File: config.mk
export PLATFORM = ihp-sg13g2
export DESIGN_NAME = ff_and_monitor
export DESIGN_NICKNAME = d
export VERILOG_FILES = /design/src/rtl/ff_test_pkg.sv /design/src/rtl/ff_and_model.sv /design/src/rtl/ff_and_monitor.sv
export SDC_FILE = /design/constraint.sdc
export NUM_CORES = 1
export LEC_CHECK = 0
export BUFFER_PORTS_ARGS = -buffer_cell sg13g2_buf_2
export CORE_ASPECT_RATIO = 1.1
export CORE_MARGIN = 35
export CORE_UTILIZATION = 50
export CTS_CLUSTER_DIAMETER = 200
export CTS_CLUSTER_SIZE = 7
export DETAILED_ROUTE_END_ITERATION = 8
export PLACE_DENSITY = 0.86
export SYNTH_ARGS = -nofsm -noshare
export SYNTH_HDL_FRONTEND = slang
export SYNTH_SLANG_ARGS = --single-unit
File: constraint.sdc
create_clock -name clk -period 3.4 [get_ports clk]
set_input_delay 0.68 -clock clk [delete_from_list [all_inputs] [get_ports clk]]
set_output_delay 0.68 -clock clk [all_outputs]
set_load 0.01 [all_outputs]
File: src/rtl/ff_test_pkg.sv
// Shared constants and helpers for the AND-gated flop response checker.
// State encoding, default flop ID and a saturating increment.
package ff_test_pkg;

    localparam logic [1:0] ST_IDLE  = 2'd0;
    localparam logic [1:0] ST_PRIME = 2'd1;
    localparam logic [1:0] ST_RUN   = 2'd2;
    localparam logic [1:0] ST_DONE  = 2'd3;

    localparam logic [19:0] ID_NUM_DEF = 20'h65166;

    // Holds at 2^width-1 instead of wrapping.
    function automatic logic [31:0] sat_inc(
        input logic [31:0] value,
        input int          width
    );
        logic [31:0] max_v;
        if (width >= 32)
            max_v = '1;
        else
            max_v = (32'd1 << width) - 32'd1;
        if (value >= max_v)
            return max_v;
        return value + 32'd1;
    endfunction

endpackage

File: src/rtl/ff_and_model.sv
// Reference model of the AND-gated D flop: expected Q register plus
// async override and compare-suppress tracking across edges.
module ff_and_model
    import ff_test_pkg::*;
(
    input  logic clk,
    input  logic clear0,
    input  logic en,
    input  logic ip0,
    input  logic ip1,
    input  logic dut_clear0,
    input  logic dut_preset0,
    output logic exp_q,
    output logic cmp_en
);

    logic [1:0] prev_async;

    always_ff @(posedge clk or negedge clear0) begin
        if (!clear0) begin
            exp_q      <= 1'b0;
            prev_async <= 2'b11;
        end else begin
            prev_async <= {dut_clear0, dut_preset0};
            if (en) begin
                if (!dut_clear0)
                    exp_q <= 1'b0;
                else if (!dut_preset0)
                    exp_q <= 1'b1;
                else
                    exp_q <= ip0 & ip1;
            end
        end
    end

    // An async control seen low now or on the last edge leaves Q unknown.
    assign cmp_en = dut_clear0 & dut_preset0 & (&prev_async);

endmodule

File: src/rtl/ff_and_monitor.sv
// Response checker for the AND-gated flop: FSM, tick/error/skip
// counters and pass/fail reporting.
module ff_and_monitor
    import ff_test_pkg::*;
#(
    parameter int          NUM_TICKS = 9,
    parameter logic [19:0] ID_NUM    = ID_NUM_DEF,
    parameter int          CNT_W     = 16,
    parameter int          ERR_W     = 8
) (
    input  logic             clk,
    input  logic             clear0,
    input  logic             start,
    input  logic             stop,
    input  logic             ip0,
    input  logic             ip1,
    input  logic             dut_clear0,
    input  logic             dut_preset0,
    input  logic             op0,
    input  logic             op0bar,
    input  logic [19:0]      id_num,
    output logic [1:0]       state,
    output logic [CNT_W-1:0] tick_count,
    output logic [ERR_W-1:0] err_count,
    output logic [ERR_W-1:0] skip_count,
    output logic [CNT_W-1:0] first_err_tick,
    output logic             bar_err,
    output logic             id_ok,
    output logic             pass
);

    if (NUM_TICKS < 1 || NUM_TICKS >= (1 << CNT_W)) begin : g_bad_ticks
        $error("NUM_TICKS must be in 1 .. 2^CNT_W-1");
    end

    localparam logic [CNT_W-1:0] LAST_TICK = CNT_W'(NUM_TICKS - 1);

    logic exp_q;
    logic cmp_en;
    logic model_en;

    assign model_en = (state == ST_PRIME) || (state == ST_RUN);

    ff_and_model u_model (
        .clk         (clk),
        .clear0      (clear0),
        .en          (model_en),
        .ip0         (ip0),
        .ip1         (ip1),
        .dut_clear0  (dut_clear0),
        .dut_preset0 (dut_preset0),
        .exp_q       (exp_q),
        .cmp_en      (cmp_en)
    );

    always_ff @(posedge clk or negedge clear0) begin
        if (!clear0) begin
            state          <= ST_IDLE;
            tick_count     <= '0;
            err_count      <= '0;
            skip_count     <= '0;
            first_err_tick <= '1;
            bar_err        <= 1'b0;
            id_ok          <= 1'b0;
        end else begin
            id_ok <= (id_num == ID_NUM);
            unique case (state)
                ST_IDLE: begin
                    if (start) begin
                        state          <= ST_PRIME;
                        tick_count     <= '0;
                        err_count      <= '0;
                        skip_count     <= '0;
                        first_err_tick <= '1;
                        bar_err        <= 1'b0;
                    end
                end
                ST_PRIME: begin
                    state <= stop ? ST_DONE : ST_RUN;
                end
                ST_RUN: begin
                    if (stop) begin
                        state <= ST_DONE;
                    end else begin
                        tick_count <= tick_count + 1'b1;
                        if (cmp_en) begin
                            if (op0 != exp_q) begin
                                err_count <= ERR_W'(sat_inc(
                                    32'(err_count), ERR_W));
                                if (err_count == '0)
                                    first_err_tick <= tick_count;
                            end
                            if (op0bar == op0)
                                bar_err <= 1'b1;
                        end else begin
                            skip_count <= ERR_W'(sat_inc(
                                32'(skip_count), ERR_W));
                        end
                        if (tick_count == LAST_TICK)
                            state <= ST_DONE;
                    end
                end
                ST_DONE: begin
                    if (!start && !stop)
                        state <= ST_IDLE;
                end
            endcase
        end
    end

    assign pass = (state == ST_DONE) && (err_count == '0)
                  && !bar_err && id_ok;

endmodule

==> results of run 1 <==
-- how the worst min path moves through the flow --
| stage | from | to | slack [ns] | cells after the start |
|---|---|---|---|---|
| global route | first_err_tick[14] | first_err_tick[14] | 0.30 | 2 |
| global placement | first_err_tick[11] | first_err_tick[11] | 0.28 | 2 |
| detailed placement | first_err_tick[14] | first_err_tick[14] | 0.28 | 2 |
| CTS | first_err_tick[14] | first_err_tick[14] | 0.30 | 2 |
| floorplan | first_err_tick[0] | first_err_tick[0] | 0.27 | 2 |
| finish | first_err_tick[14] | first_err_tick[14] | 0.29 | 2 |
-- worst max-delay path, delay by kind of cell --
kind	cells	cell delay, ns
simple gates	3	0.61
buf+inv	4	0.54
compound gates	1	0.05
-- logic make-up after synthesis --
| kind of cell | synth area share |
|---|---|
| and+or+nand+nor | 0.2394 |
| AOI/OAI and AO/OA | 0.1278 |
| DFF | 0.5363 |
| buffers and inverters | 0.05742 |
| xor gates and xnor gates | 0.03178 |
| muxes | 0.007223 |
-- placed cells by master (no fill, tap or decap) --
cell type and n:
inv_1 35, xor2_1 4, buf_2 82, or2_2 1
and2_1 11, mux2_1 2, dfrbpq_1 55, nor2_2 1
nor2_1 18, nand2_1 15, and4_1 6, nor3_1 8
a21oi_1 22, a21o_1 9, nand2b_2 1, nor2b_1 2
a22oi_1 2, or2_1 3, a221oi_1 3, nor4_2 1
or3_1 1, nand3_1 24, nand4_1 11, nor3_2 1
buf_4 9, and3_1 4, nand2b_1 7, buf_1 21
o21ai_1 29, nor4_1 11, xnor2_1 7
-- metal layers --
| metal | track usage | vias to the layer above | part of all wire |
|---|---|---|---|
| Metal5 | 0 | - | 0 |
| Metal4 | 0.002273 | 0 | 0.028 |
| Metal3 | 0.08899 | 57 | 0.45 |
| Metal2 | 0.1359 | 1149 | 0.52 |
| Metal1 | - | 1307 | - |
-- report_power, final --
part	internal [W]	switching, W	total (W)
Combinational	0.000158	0.000206	0.000364
Clock	0.0000986	0.000131	0.000230
Sequential	0.00104	0.0000829	0.00112
Total	0.00130	0.000420	0.00172
-- layout make-up --
| class | instances | area (um^2) |
|---|---|---|
| repair buffers | 103 | 896.3 |
| flip-flops and latches | 55 | 2694 |
| clock buffers | 9 | 130.6 |
| clock inverters | 1 | 5.443 |
| multi-input cells | 204 | 2041 |
| fillers | 508 | 3796 |
| inverters | 34 | 185.1 |
-- sequential cells by signal (all words and copies together), names as in the netlist --
register            cells
bar_err                 1
u_model.exp_q           1
skip_count              8
state                   2
tick_count             16
first_err_tick         16
err_count               8
u_model.prev_async      2
id_ok                   1
-- metrics by stage --
stage / util / instances
after floorplan: - / 304
after global placement: 0.5967 / 396
after detailed placement: 0.5967 / 396
after CTS: 0.6106 / 406
after global routing: 0.6106 / 406
final: 0.6106 / 406
==> impl_metrics.json, run 1 <==
{
  "finish.instance_area_mm2": 0.005953,
  "tns_ns": 0,
  "num-nets-final": 437,
  "track_usage": 0.05572,
  "metal2Wirelength_um": 6265,
  "crit_path_top_delay_cell": "nand4_1",
  "end_kind": "register",
  "preCtsSetupSlack_ns": 1.366,
  "die_w_um": 165.6,
  "start_kind": "input pin",
  "grt_pass1_wl_um": 18010,
  "max-vdd-ir-drop_mv": 3.416,
  "grt_pass1_vias": 2530,
  "maxSlewViolCount": 0,
  "synth_top_cell_by_area": "dfrbpq_1",
  "ys.flop_type": "dfrbpq_1",
  "die_area_mm2": 0.02900,
  "crit_fanout": 8,
  "synth_nets": 334,
  "wl_metal3_um": 5422,
  "rows": 27,
  "vias": 2513,
  "period_needed_ns": 1.789,
  "taps": 0,
  "wl_um": 12030,
  "powerDensity_mw_per_mm2": 288.4,
  "core_mm2": 0.009749,
  "antenna_cells": 0,
  "rsz0062_at_grt": "false",
  "cts-htree-levels": 3,
  "cp_cell_sequence": "buf_2 > nor4_2 > nand4_1 > buf_1 > buf_1 > buf_1 > nand3_1 > o21ai_1",
  "synth.top_cell.area_share": 0.5363,
  "syn-cell-area_mm2": 0.005024,
  "ys_warn_count": 1,
  "critPathMostFrequentCell": "buf_1",
  "r2r_setup_slack_ns": 1.70,
  "required_ns": 3.51,
  "fmax_mhz": 558.9,
  "whs_ns": 0.2927,
  "tightest_slew_ns": 0.3184,
  "clockRootBuffer": "buf_4",
  "area_growth_pct": 18.49,
  "arrival_ns": 1.90,
  "max_stage_delay_ns": 0.33,
  "placed_cell_area_mm2": 0.005817,
  "die_y_um": 175.1,
  "cts_tree": "done",
  "finalHoldViolations": 0,
  "placement.io_buffers": 82,
  "cts_resized": 0,
  "cts_buffer_depth": 2,
  "critical_path_class": "input pin to register",
  "skew_ns": 0.003723,
  "timing.rr.end": "first_err_tick[9]",
  "cap_violations": 0,
  "drc": 0,
  "synth.most_common_cell": "dfrbpq_1",
  "total_power_w": 0.001717,
  "timing.rr.start": "state[0]",
  "numCtsBuffers": 9,
  "drive_gt1_frac": 0.2365,
  "fin_crit_sh": 0.5262,
  "drt_first_pass_iters": 4,
  "leakage_nw": 267.7,
  "start_util": 0.5154,
  "clkTransAtPathRegs_ns": 0.05,
  "dp_hpwl_um": 9884,
  "grt_max_degree": 9,
  "grt_overflow": 0,
  "cts_setup_buffers": 0,
  "drt-initial-drc-count": 112,
  "syn_inst": 304,
  "synth_cell_types": 31,
  "wl_per_cell_um": 29.63,
  "cts_sinks": 55,
  "outcome": "finished, final reports clean",
  "hp-class": "register to register",
  "ys_seq_elements": 55,
  "synth_commonest_cells": "dfrbpq_1, inv_1, o21ai_1",
  "setup_viol": 0,
  "slew-limit-headroom": 0.8730,
  "holdBufCountCts": 0,
  "seq_area_frac_synth": 0.5363,
  "crit_path_start": "stop",
  "endpoint": "first_err_tick[9]",
  "clock_latency_ns": 0.23,
  "gp_congestion": 0.5783,
  "grt_antenna_before_repair": 0,
  "ant_nets": 0,
  "setup_ws_ns": 1.611,
  "dr_wl_metal4_um": 340,
  "vias_per_cell": 6.190,
  "drv_fanout": 0,
  "synth_area_leaders": "dfrbpq_1, o21ai_1, nand3_1",
  "avgSynthCellArea_um2": 16.53,
  "top_level_ports": 83,
  "reg2regPathDepth": 8
}
Note: power is estimated with default switching activity, not from simulation.
==> run 2, diff against run 1 <==
Settings changed: CORE_UTILIZATION 50 to 48, PLACE_DENSITY 0.86 to 0.87.
Clock period 3.4 ns to 1.6 ns, I/O delays scaled along.
==> impl_metrics.json, run 2 (synthesis gave the netlist of run 1 again) <==
{
  "vias": 2484,
  "outcome": "finished, final reports clean",
  "drive_gt1_frac": 0.2397,
  "grt_antenna_before_repair": 0,
  "area_growth_pct": 19.61,
  "drv_fanout": 0,
  "powerDensity_mw_per_mm2": 609.4,
  "rows": 27,
  "setup_viol": 0,
  "wl_um": 12030,
  "drt_first_pass_iters": 4,
  "total_power_w": 0.003662,
  "leakage_nw": 276.6,
  "taps": 0,
  "end_kind": "primary output",
  "vias_per_cell": 6.015,
  "crit_fanout": 8,
  "clkTransAtPathRegs_ns": 0.05,
  "metal2Wirelength_um": 6289,
  "cts_sinks": 55,
  "tightest_slew_ns": 0.3548,
  "tns_ns": 0,
  "holdBufCountCts": 0,
  "crit_path_top_delay_cell": "nor4_1",
  "cts_resized": 0,
  "start_util": 0.5052,
  "gp_congestion": 0.5674,
  "numCtsBuffers": 9,
  "cts_buffer_depth": 2,
  "finalHoldViolations": 0,
  "maxSlewViolCount": 0,
  "dr_wl_metal4_um": 277,
  "arrival_ns": 1.11,
  "skew_ns": 0.005725,
  "start_kind": "register",
  "clockRootBuffer": "buf_4",
  "max_stage_delay_ns": 0.26,
  "critPathMostFrequentCell": "nor4_1",
  "grt_max_degree": 9,
  "fmax_mhz": 697.7,
  "post-route-util": 0.6043,
  "period_needed_ns": 1.433,
  "reg.largest.list": "first_err_tick (16), tick_count (16)",
  "cp_cell_sequence": "nor4_1 > nand2_1 > nor4_1 > buf_2",
  "die_w_um": 167.5,
  "die_y_um": 177.3,
  "num-nets-final": 444,
  "die_area_mm2": 0.02971,
  "core_mm2": 0.009945,
  "max-vdd-ir-drop_mv": 5.611,
  "grt_overflow": 0,
  "track_usage": 0.05500,
  "whs_ns": 0.2020,
  "cts_setup_buffers": 0,
  "wl_per_cell_um": 29.14,
  "fillers": 528,
  "hp-class": "input pin to register",
  "wl_metal3_um": 5465,
  "drt-initial-drc-count": 112,
  "grt_pass1_vias": 2459,
  "required_ns": 1.28,
  "grt_pass1_wl_um": 18040,
  "rsz0062_at_grt": "false",
  "clock_latency_ns": 0.24,
  "slew-limit-headroom": 0.8585,
  "cts_tree": "done",
  "mostFrequentLayoutCell": "buf_2",
  "antenna_cells": 0,
  "drc": 0,
  "routed.top_layer": "Metal4",
  "cts-htree-levels": 3,
  "placement.io_buffers": 82,
  "critical_path_class": "register to primary output",
  "cap_violations": 0,
  "dp_hpwl_um": 9891,
  "fin_crit_sh": 0.8958,
  "mostFrequentLayoutCells": "buf_2, dfrbpq_1, inv_1, o21ai_1, buf_1",
  "top_level_ports": 83,
  "ant_nets": 0
}
==> run 2: final cells by class <==
cell class	count	area (um^2)	share of cell area
Clock buffer	9	130.6	0.02174
Clock inverter	1	5.443	0.0009058
Inverter	34	185.1	0.03080
Multi-Input combinational cell	204	2041	0.3397
Sequential cell	55	2694	0.4484
Timing Repair Buffer	110	952.6	0.1585
==> run 2: final timing paths <==
kind                                         endpoint  slack (ns)  depth (start not counted)               from
min in group asynchronous               skip_count[2]        0.32                          1             clear0
worst max-delay path                             pass        0.17                          4       err_count[0]
worst min register to register      first_err_tick[1]        0.29                          2  first_err_tick[1]
worst min-delay path            u_model.prev_async[0]        0.20                          2        dut_preset0
max in group asynchronous           first_err_tick[9]        0.80                          3             clear0
worst max register to register      first_err_tick[5]        0.22                          7           state[0]
==> run 2: worst max-delay path: cells and delay by family, from the launching register on <==
kind          cells  cell delay, ns
flops             1            0.24
simple gates      3            0.51
buf+inv           1            0.13
==> run 2: layer usage <==
metal / vias up / GRT usage
Metal3: 46 / 0.08718
Metal4: 0 / 0
Metal2: 1111 / 0.1384
Metal1: 1327 / -
Metal5: - / 0
==> run 2: where the power goes <==
| part | internal [W] | total, W | switching [W] |
|---|---|---|---|
| registers | 0.00221 | 0.00239 | 0.000175 |
| logic | 0.000341 | 0.000792 | 0.000451 |
| clock network | 0.000209 | 0.000484 | 0.000275 |
| total | 0.00276 | 0.00366 | 0.000901 |
==> run 2: per-stage QoR <==
stage	instances	setup WS (ns)	cell area, um^2
detailed placement	403	0.2272	5873
CTS	413	0.1509	6009
finish	413	0.1667	6009
floorplan	304	0.4243	5024
global placement	403	0.2603	5873
global route	413	0.04152	6009
==> run 3, diff against run 2 <==
Settings changed: CORE_UTILIZATION 48 to 49, SYNTH_HIERARCHICAL from default to 1.
==> impl_metrics.json, run 3 <==
{
  "outcome": "finished, final reports clean",
  "leakage_nw": 286.3,
  "ys_seq_elements": 55,
  "fmax_mhz": 666.5,
  "cp_cell_sequence": "nor4_1 > and2_1 > and4_1 > buf_2",
  "cts_sinks": 55,
  "metal2Wirelength_um": 7883,
  "timing.rr.start": "u_model/prev_async[1]",
  "arrival_ns": 1.18,
  "timing.rr.end": "first_err_tick[2]",
  "skew_ns": 0.007396,
  "synth_cell_types": 30,
  "die_w_um": 170.8,
  "routed.top_layer": "Metal4",
  "num-nets-final": 492,
  "grt_pass1_vias": 2818,
  "tightest_slew_ns": 0.3036,
  "hp-class": "input pin to register",
  "mostFrequentLayoutCell": "buf_2",
  "cts_setup_buffers": 0,
  "setup_viol": 0,
  "maxSlewViolCount": 0,
  "syn-cell-area_mm2": 0.005476,
  "crit_fanout": 8,
  "antenna_cells": 0,
  "mostFrequentLayoutCells": "buf_2, dfrbpq_1, inv_1, o21ai_1, buf_1",
  "dp_hpwl_um": 11200,
  "avgSynthCellArea_um2": 16.01,
  "holdPathEnd": "u_model/prev_async[0]",
  "max_stage_delay_ns": 0.24,
  "numCtsBuffers": 9,
  "synth_area_leaders": "dfrbpq_1, o21ai_1, a21o_1",
  "core_mm2": 0.01062,
  "drt_first_pass_iters": 5,
  "die_area_mm2": 0.03089,
  "clock_latency_ns": 0.23,
  "die_y_um": 180.9,
  "top_level_ports": 83,
  "critical_path_class": "register to primary output",
  "drv_fanout": 0,
  "dr_wl_metal4_um": 702,
  "cap_violations": 0,
  "vias_per_cell": 6.416,
  "max-vdd-ir-drop_mv": 4.727,
  "grt_overflow": 0,
  "drt-initial-drc-count": 188,
  "grt_max_degree": 9,
  "hp-start": "dut_preset0",
  "cts-htree-levels": 3,
  "synth_nets": 372,
  "cts_tree": "done",
  "rows": 28,
  "whs_ns": 0.2211,
  "reg.largest.list": "first_err_tick (16), tick_count (16)",
  "fin_crit_sh": 0.9377,
  "clockRootBuffer": "buf_4",
  "placement.io_buffers": 82,
  "ys_warn_count": 4,
  "synth.most_common_cell": "dfrbpq_1",
  "ys.flop_type": "dfrbpq_1",
  "synth.top_cell.area_share": 0.4921,
  "required_ns": 1.28,
  "crit_path_top_delay_cell": "dfrbpq_1",
  "wl_metal3_um": 4871,
  "cts_buffer_depth": 2,
  "preCtsSetupSlack_ns": -0.08040,
  "finalHoldViolations": 0,
  "wl_um": 13460,
  "wl_per_cell_um": 29.19,
  "rsz0062_at_grt": "false",
  "r2r_setup_slack_ns": 0.17,
  "powerDensity_mw_per_mm2": 638.2,
  "synth_commonest_cells": "dfrbpq_1, o21ai_1, inv_1",
  "drc": 0,
  "taps": 0,
  "drive_gt1_frac": 0.2191,
  "vias": 2958,
  "cp_num_buf_inv": 1,
  "start_util": 0.5157,
  "end_kind": "primary output",
  "area_growth_pct": 18.99,
  "reg2regPathDepth": 6,
  "syn_inst": 342,
  "cts_resized": 0,
  "start_kind": "register",
  "seq_area_frac_synth": 0.4921,
  "holdBufCountCts": 0,
  "slew-limit-headroom": 0.8789,
  "synth_top_cell_by_area": "dfrbpq_1",
  "grt_antenna_before_repair": 0,
  "setup_ws_ns": 0.09970,
  "clkTransAtPathRegs_ns": 0.05,
  "crit_family": "simple AND/OR/NAND/NOR gates",
  "total_power_w": 0.004158,
  "ant_nets": 0,
  "track_usage": 0.05788,
  "period_needed_ns": 1.500,
  "holdPathStages": 2,
  "gp_congestion": 0.5077,
  "grt_pass1_wl_um": 20060
}
## run 3: cell types whose count changed after synthesis, moves of 4 or more
| cell | previous run | this run |
|---|---|---|
| nand2_1 | 15 | 11 |
| inv_1 | 34 | 43 |
| a21o_1 | 9 | 23 |
| or4_1 | 0 | 4 |
| xnor2_1 | 7 | 3 |
| nor3_1 | 8 | 14 |
| nand3_1 | 24 | 13 |
| mux2_1 | 2 | 8 |
| o21ai_1 | 29 | 44 |
## run 3: kinds of logic (layout without fill, tap and decap cells)
| group | count (synthesis) | count (layout) | synth area share |
|---|---|---|---|
| AND/OR/NAND/NOR | 114 | 114 | 0.2064 |
| AO/OA/AOI/OAI | 97 | 97 | 0.1815 |
| buffers and inverters | 64 | 183 | 0.08284 |
| flip-flops | 55 | 55 | 0.4921 |
| multiplexers | 8 | 8 | 0.02651 |
| XOR/XNOR | 4 | 4 | 0.01060 |
## run 3: layout make-up
| cell class | count | area [um^2] |
|---|---|---|
| Inverter | 43 | 234.1 |
| Fill cell | 579 | 4102 |
| Sequential cell | 55 | 2694 |
| Clock inverter | 1 | 5.443 |
| Multi-Input combinational cell | 223 | 2328 |
| Timing Repair Buffer | 130 | 1123 |
| Clock buffer | 9 | 130.6 |
## run 3: layer usage
layer / GRT usage / vias to the layer above
Metal1: - / 1490
Metal2: 0.1673 / 1340
Metal3: 0.07232 / 128
Metal4: 0.001262 / 0
Metal5: 0 / -
## run 3: how the worst max path moves through the flow
stage                                from           endpoint  slack, ns  cells after the start
floorplan                      dut_clear0  first_err_tick[9]       0.17                      9
finish                       err_count[2]               pass        0.1                      4
global placement               dut_clear0  first_err_tick[2]       0.01                      8
CTS                          err_count[2]               pass       0.08                      4
global route        u_model/prev_async[1]  first_err_tick[2]      0.008                      6
detailed placement             dut_clear0  first_err_tick[2]      -0.08                      8
## run 3: per-stage QoR
stage	instance area (um^2)	utilization	TNS (ns)	instances
after floorplan	5476	-	0	342
after global placement	6379	0.6008	0	451
after detailed placement	6379	0.6008	-0.9528	451
after CTS	6516	0.6136	0	461
after global routing	6516	0.6136	0	461
final	6516	0.6136	0	461
## run 3: power breakdown
part / total, W / internal [W] / switching, W
registers: 0.00257 / 0.00230 / 0.000271
logic: 0.00111 / 0.000458 / 0.000647
clock network: 0.000485 / 0.000209 / 0.000275
